===== src/rtl/sysid_pkg.sv =====
`default_nettype none
// ============================================================================
// Package  : sysid_pkg
// Summary  : System-ID slave word addresses and the checker FSM state type.
// Revision : 1.0
// ============================================================================
package sysid_pkg;

  localparam logic SYSID_ADDR_ID = 1'b0;
  localparam logic SYSID_ADDR_TS = 1'b1;

  typedef enum logic [1:0] {
    ST_IDLE   = 2'd0,
    ST_RD_ID  = 2'd1,
    ST_RD_TS  = 2'd2,
    ST_REPORT = 2'd3
  } sysid_state_e;

endpackage
`default_nettype wire


===== src/rtl/sysid_read_beat.sv =====
`default_nettype none
// ============================================================================
// Module   : sysid_read_beat
// Summary  : One Avalon read beat: strobe on the first enabled cycle, capture
//            READ_LATENCY cycles later.
// Revision : 1.0
// ============================================================================
module sysid_read_beat
  import sysid_pkg::*;
#(
  parameter int READ_LATENCY = 0
) (
  input  logic clk,
  input  logic rst,
  input  logic i_en,
  output logic o_read,
  output logic o_capture
);

  localparam logic [2:0] C_LAT = 3'(READ_LATENCY);

  logic [2:0] r_cnt;

  assign o_read    = i_en && (r_cnt == 3'd0);
  assign o_capture = i_en && (r_cnt == C_LAT);

  // Counter restarts at 0 for every beat, so the strobe marks the first cycle.
  always_ff @(posedge clk) begin
    if (rst || !i_en || o_capture) begin
      r_cnt <= 3'd0;
    end else begin
      r_cnt <= r_cnt + 3'd1;
    end
  end

endmodule
`default_nettype wire


===== config.mk =====
export PLATFORM = asap7
export DESIGN_NAME = sysid_read_beat
export DESIGN_NICKNAME = d
export VERILOG_FILES = /design/src/rtl/sysid_pkg.sv /design/src/rtl/sysid_read_beat.sv
export SDC_FILE = /design/constraint.sdc
export NUM_CORES = 1
export LEC_CHECK = 0
export ABC_AREA = 1
export BUFFER_PORTS_ARGS = -buffer_cell BUFx2_ASAP7_75t_R
export CAP_MARGIN = 15
export CORE_AREA = 2 2 6.1 6.3
export CORNER = WC
export DETAILED_ROUTE_END_ITERATION = 8
export DIE_AREA = 0 0 8.1 8.3
export PLACE_DENSITY_LB_ADDON = 0.1
export SLEW_MARGIN = 40
export SYNTH_ARGS = -nofsm -noshare
export SYNTH_HDL_FRONTEND = slang
export SYNTH_SLANG_ARGS = --single-unit
export TNS_END_PERCENT = 20

===== constraint.sdc =====
# times in ps, capacitances in fF
create_clock -name clk -period 250 [get_ports clk]
set_clock_uncertainty 15 [all_clocks]
set_input_delay 50 -clock clk [delete_from_list [all_inputs] [get_ports clk]]
set_output_delay 50 -clock clk [all_outputs]
set_load 5 [all_outputs]

==> results.json, run 1 <==
{
  "outcome": "finished with violations",
  "failing_checks": "negative setup slack",
  "clkTransAtPathRegs_ps": 14,
  "totalPowerFinal_w": 0.00003719,
  "cp_max_fo": 2,
  "power.leakage_nw": 47.36,
  "proportion_of_total_power_due_to_net_switching_pct": 25.71,
  "htree_num_levels": 1,
  "insertion_delay_ps": 50,
  "synth_area_leader_cell": "DFFHQNx1",
  "period_share_pct": 118.8,
  "clock_power_share_pct": 48.3,
  "largest_register_ff_count": 3,
  "final-setup-viol-count": 3,
  "ir_drop_mv": 1.064,
  "initial_utilization_pct": 13.69,
  "max_freq_ghz": 3.367,
  "core_sq_um": 16.18,
  "max_slew_margin_pct": 78.63,
  "data_required_time_of_the_worst_path_ps": 185,
  "largest_net_degree_at_the_start_of_global_routing": 4,
  "synth.top_cell.area_share_pct": 39.47,
  "first_pass_iters": 1,
  "power_frac_seq_pct": 32.4,
  "grt_pass1_vias": 170,
  "final_max_slew_viol_count": 0,
  "registers_with_the_most_flip_flops": "r_cnt: 3 flops",
  "clock_tree_from_tritoncts": "done",
  "placement_rows": 15,
  "die_height_um": 8.300,
  "layout.cells.most_common": "BUFx2",
  "worst-endpoint-arrival_ps": 232,
  "critical_path_type": "reg -> out",
  "setup_repair_after_global_routing_missed_its_margin": "true",
  "yosysSeqAreaShare_pct": 39.47,
  "number_of_cells_produced_by_synthesis": 17,
  "route.detailed.vias_per_inst": 2.700,
  "cts_buffer_depth": 2,
  "final_hold_viol_count": 0,
  "areaGrowthSynthToFinish_pct": 95.41,
  "finalWorstSetupSlack_ps": -47.03,
  "num_vias": 162,
  "cts_buffers": 3,
  "floorplan.io_pins": 5,
  "power.density_cell_area_nw_per_um2": 8589,
  "num-nets-final": 34,
  "synth_warnings": 1,
  "grt_pass1_wl_um": 63,
  "remaining_drc_errors": 0,
  "floorplan.die_area_sq_um": 67.23,
  "power.share.combinational_pct": 19.4,
  "endpoint_kind": "output port",
  "finalWirelength_um": 37,
  "period_needed_ps": 297.0,
  "routabilityCongestion": 0.4697,
  "finish.utilization_pct": 26.76,
  "timing.critical_path.from_type": "flip-flop",
  "post_route_cells_drive_above_1_share_pct": 63.33,
  "n_fill_cell": 81,
  "ant_nets": 0,
  "post_synth_instance_area_sq_um": 2.216,
  "clock_sink_count": 3,
  "dp_hpwl_um": 31.60,
  "die_extent_in_x_um": 8.100,
  "overflow": 0,
  "worst_pin_slew_ps": 68.37,
  "most-common-layout-cells": "BUFx2, NOR2x2, NOR2x1, DFFHQNx1",
  "synth_area_per_cell_sq_um": 0.1304,
  "root_buffer": "BUFx2",
  "synth.top_cells.by_area": "DFFHQNx1, NOR2x1, NOR2x2",
  "detailedRoute.firstIterationViolations": 0,
  "diodes": 0,
  "cap_viol_max_count": 0,
  "p_int_w": 0.00002758,
  "register_bank_with_the_most_flops": "r_cnt",
  "power.net_switching_w": 0.000009563,
  "global_route.usage.total_pct": 0.8870,
  "min_path_type": "in -> reg",
  "cts_hold_bufs": 0,
  "io_buffers": 4,
  "synth_seq_cells": 3,
  "syn-num-nets": 20,
  "count_of_cell_types_in_the_netlist": 8,
  "post_drt_wl_per_cell_um": 0.6167
}
==> synthesized netlist by cell type <==
cell type	instances
XOR2x2	1
NOR2x2	2
OAI21x1	1
NOR2x1	4
INVx1	2
BUFx2	1
NAND2x1	3
DFFHQNx1	3
==> final cells by class <==
| class | count | area (sq um) | share of cell area [%] |
|---|---|---|---|
| well taps | 30 | 0.8748 | 20.20 |
| repair buffers | 10 | 0.9040 | 20.88 |
| flip-flops and latches | 3 | 0.8748 | 20.20 |
| clock buffers | 4 | 0.2916 | 6.734 |
| multi-input cells | 11 | 1.298 | 29.97 |
| inverters | 2 | 0.08748 | 2.020 |
==> per-layer routing <==
| layer | global-route usage, % | wire length (um) | vias up |
|---|---|---|---|
| M7 | 0 | 0 | - |
| M6 | 0 | 0 | 0 |
| M5 | 1.182 | 3 | 0 |
| M4 | 1.020 | 3 | 4 |
| M3 | 0.9749 | 12 | 7 |
| M2 | 1.447 | 16 | 77 |
| M1 | - | - | 74 |
==> what timing repair did <==
action	CTS	global route
endpoints found under the setup margin	2	3
pin swaps	1	3
resized for setup	7	1
setup buffers	2	1
==> worst paths after layout <==
kind	startpoint	endpoint	slack [ps]	cells after the start
worst max-delay path	r_cnt[0]$_SDFF_PP0_	o_capture	-47	3
worst min-delay path	rst	r_cnt[1]$_SDFF_PP0_	36	4
worst max register to register	r_cnt[1]$_SDFF_PP0_	r_cnt[2]$_SDFF_PP0_	-2	4
worst min register to register	r_cnt[2]$_SDFF_PP0_	r_cnt[2]$_SDFF_PP0_	119	3
==> per-stage QoR <==
step	worst slack, ps	setup TNS, ps	area, sq um	hold slack (ps)	std cells
final	-47.03	-96.02	4.330	35.94	60
after CTS	-56.11	-116.6	4.243	36.08	59
after global placement	-17.59	-35.05	3.645	90.95	53
after floorplan	-24.57	-24.57	2.406	61.32	17
after detailed placement	-18.24	-36.46	3.645	90.09	53
after global routing	-56.19	-121.9	4.330	36.49	60
==> power by group through the flow <==
stage          registers (W)    logic, W  clock network, W
4_1_cts            0.0000120  0.00000692         0.0000183
3_5_place_dp       0.0000124  0.00000548                 0
5_1_grt            0.0000120  0.00000748         0.0000191
2_1_floorplan      0.0000124  0.00000447                 0
6_report           0.0000120  0.00000720         0.0000180
3_3_place_gp       0.0000124  0.00000549                 0
==> worst max-delay path, stage by stage, from the launching register on <==
cell and delay (ps):
DFFHQNx1 90, NAND2x2 35, NOR2x2 23, BUFx6f 33
==> cells by family after synthesis <==
logic type	Yosys count	synth area share (%)
flip-flops	3	39.47
AND/OR/NAND/NOR	9	40.79
XOR/XNOR	1	7.237
buffers and inverters	3	7.237
AO/OA/AOI/OAI	1	5.263
(Power assumes the default switching activity.)
==> inputs of run 2 (changes only) <==
clock period = 320 ps   (was 250 ps; I/O delays follow)
==> run 2 against run 1 <==
  * The run now ends clean
  * Count of clock-buffer cells in the layout unchanged
  * Combinational power decreased by 34%
  * Register-to-register slack better by 59 ps
  * Die area is the same
  * First-iteration DRC count is the same
  * Critical path depth stayed put
  * Via count grew 4.3%
  * Wire length did not move
  * Global-route usage about the same
  * Critical path type unchanged
==> results.json, run 2 (synthesis results as in run 1) <==
{
  "io_buffers": 4,
  "timing.critical_path.from_type": "flip-flop",
  "clock_tree_from_tritoncts": "done",
  "insertion_delay_ps": 49,
  "areaGrowthSynthToFinish_pct": 80.28,
  "route.detailed.vias_per_inst": 2.864,
  "final-setup-viol-count": 0,
  "die_height_um": 8.300,
  "cp_max_fo": 2,
  "hp-start": "rst",
  "final.hold.worst_slack_ps": 49.15,
  "startpoint": "r_cnt[2]$_SDFF_PP0_",
  "setup_repair_after_global_routing_missed_its_margin": "true",
  "power.density_cell_area_nw_per_um2": 7013,
  "max_slew_margin_pct": 78.59,
  "holdPathEnd": "r_cnt[1]$_SDFF_PP0_",
  "registers_with_the_most_flip_flops": "r_cnt: 3 flops",
  "clkTransAtPathRegs_ps": 15,
  "final_hold_viol_count": 0,
  "finalWirelength_um": 37,
  "ant_nets": 0,
  "dp_hpwl_um": 30.30,
  "r2r_cells": 5,
  "cts_hold_bufs": 0,
  "period_share_pct": 97.35,
  "ir_drop_mv": 0.8887,
  "worst_pin_slew_ps": 68.51,
  "placement_rows": 15,
  "cts_buffers": 3,
  "core_sq_um": 16.18,
  "htree_num_levels": 1,
  "min_path_type": "in -> reg",
  "final.setup.tns_ps": 0,
  "remaining_drc_errors": 0,
  "final_max_slew_viol_count": 0,
  "grt_pass1_vias": 159,
  "power.leakage_nw": 39.69,
  "post_route_cells_drive_above_1_share_pct": 55.17,
  "layout.cells.most_common": "BUFx2",
  "outcome": "finished, final reports clean",
  "period_needed_ps": 311.5,
  "global_route.usage.total_pct": 0.8763,
  "post_drt_wl_per_cell_um": 0.6271,
  "grt_pass1_wl_um": 62,
  "clock_sink_count": 3,
  "finish.utilization_pct": 24.68,
  "floorplan.io_pins": 5,
  "die_extent_in_x_um": 8.100,
  "largest_net_degree_at_the_start_of_global_routing": 3,
  "largest_register_ff_count": 3,
  "r2r_start": "r_cnt[1]$_SDFF_PP0_",
  "worst_hold_path_stage_count": 4,
  "endpoint_kind": "output port",
  "num-nets-final": 33,
  "initial_utilization_pct": 13.69,
  "max_freq_ghz": 3.210,
  "detailedRoute.firstIterationViolations": 0,
  "worst_r2r_endpoint": "r_cnt[2]$_SDFF_PP0_",
  "worst-endpoint-arrival_ps": 233,
  "num_vias": 169,
  "routabilityCongestion": 0.4648,
  "cap_viol_max_count": 0,
  "data_required_time_of_the_worst_path_ps": 241,
  "first_pass_iters": 1,
  "register_bank_with_the_most_flops": "r_cnt",
  "overflow": 0,
  "root_buffer": "BUFx2",
  "diodes": 0,
  "most-common-layout-cells": "BUFx2, NOR2x1, NAND2x1, DFFHQNx1",
  "cts_buffer_depth": 2,
  "floorplan.die_area_sq_um": 67.23,
  "regToRegSetupSlack_ps": 57,
  "critical_path_type": "reg -> out"
}
==> run 2: cell types whose count changed in the layout (fill, tap and decap cells not counted), sizes merged <==
cell,before,now
BUF,14,13
==> run 2: worst max-delay path by stage <==
stage / end / slack (ps) / cells past startpoint
final: o_read / 8 / 3
after global routing: o_read / -2 / 3
after CTS: o_read / 2 / 3
after detailed placement: o_read / 35 / 3
after global placement: o_read / 37 / 3
after floorplan: o_read / 0.4 / 3
==> run 2: layout make-up <==
class	count	area, sq um
well taps	30	0.8748
fillers	77	12.19
multi-input cells	11	1.181
flip-flops and latches	3	0.8748
clock buffers	4	0.2916
inverters	2	0.08748
repair buffers	9	0.6853
==> run 2: power breakdown <==
group	switching [W]	leakage, nW	internal (W)
Clock	0.00000429	3.77	0.00000969
Sequential	0.000000156	7.78	0.00000916
Combinational	0.00000266	28.1	0.00000203
Total	0.00000710	39.7	0.0000209
==> run 2: critical path, cell delays in order (launching register included) <==
cell,delay [ps]
DFFHQNx1,86
NAND2x1,32
NOR2x1,26
BUFx3,40
==> run 2: repair_timing <==
| item | 4_1_cts | 5_1_grt |
|---|---|---|
| resized for setup | 0 | 2 |
| setup endpoints to repair | 2 | 2 |
| setup buffers | 3 | 1 |
| pin swaps | 2 | 2 |
==> run 2: metrics by stage <==
step           total power, W  worst slack, ps  area [sq um]  std cells
5_1_grt            0.00002926           -1.611         3.995         59
6_report           0.00002802            8.475         3.995         59
4_1_cts            0.00002798            1.794         3.893         58
2_1_floorplan      0.00001237           0.3753         2.216         17
3_5_place_dp       0.00001337            34.57         3.383         51
3_3_place_gp       0.00001339            36.93         3.383         51
==> run 2: per-layer routing <==
layer	share of wire (%)	routed length (um)	track usage, %	vias to the layer above
M7	0	0	0	-
M6	0	0	0	0
M5	8.1	3	1.058	0
M4	11	4	1.140	5
M3	24	9	0.7892	8
M2	51	19	1.600	84
M1	-	-	-	72
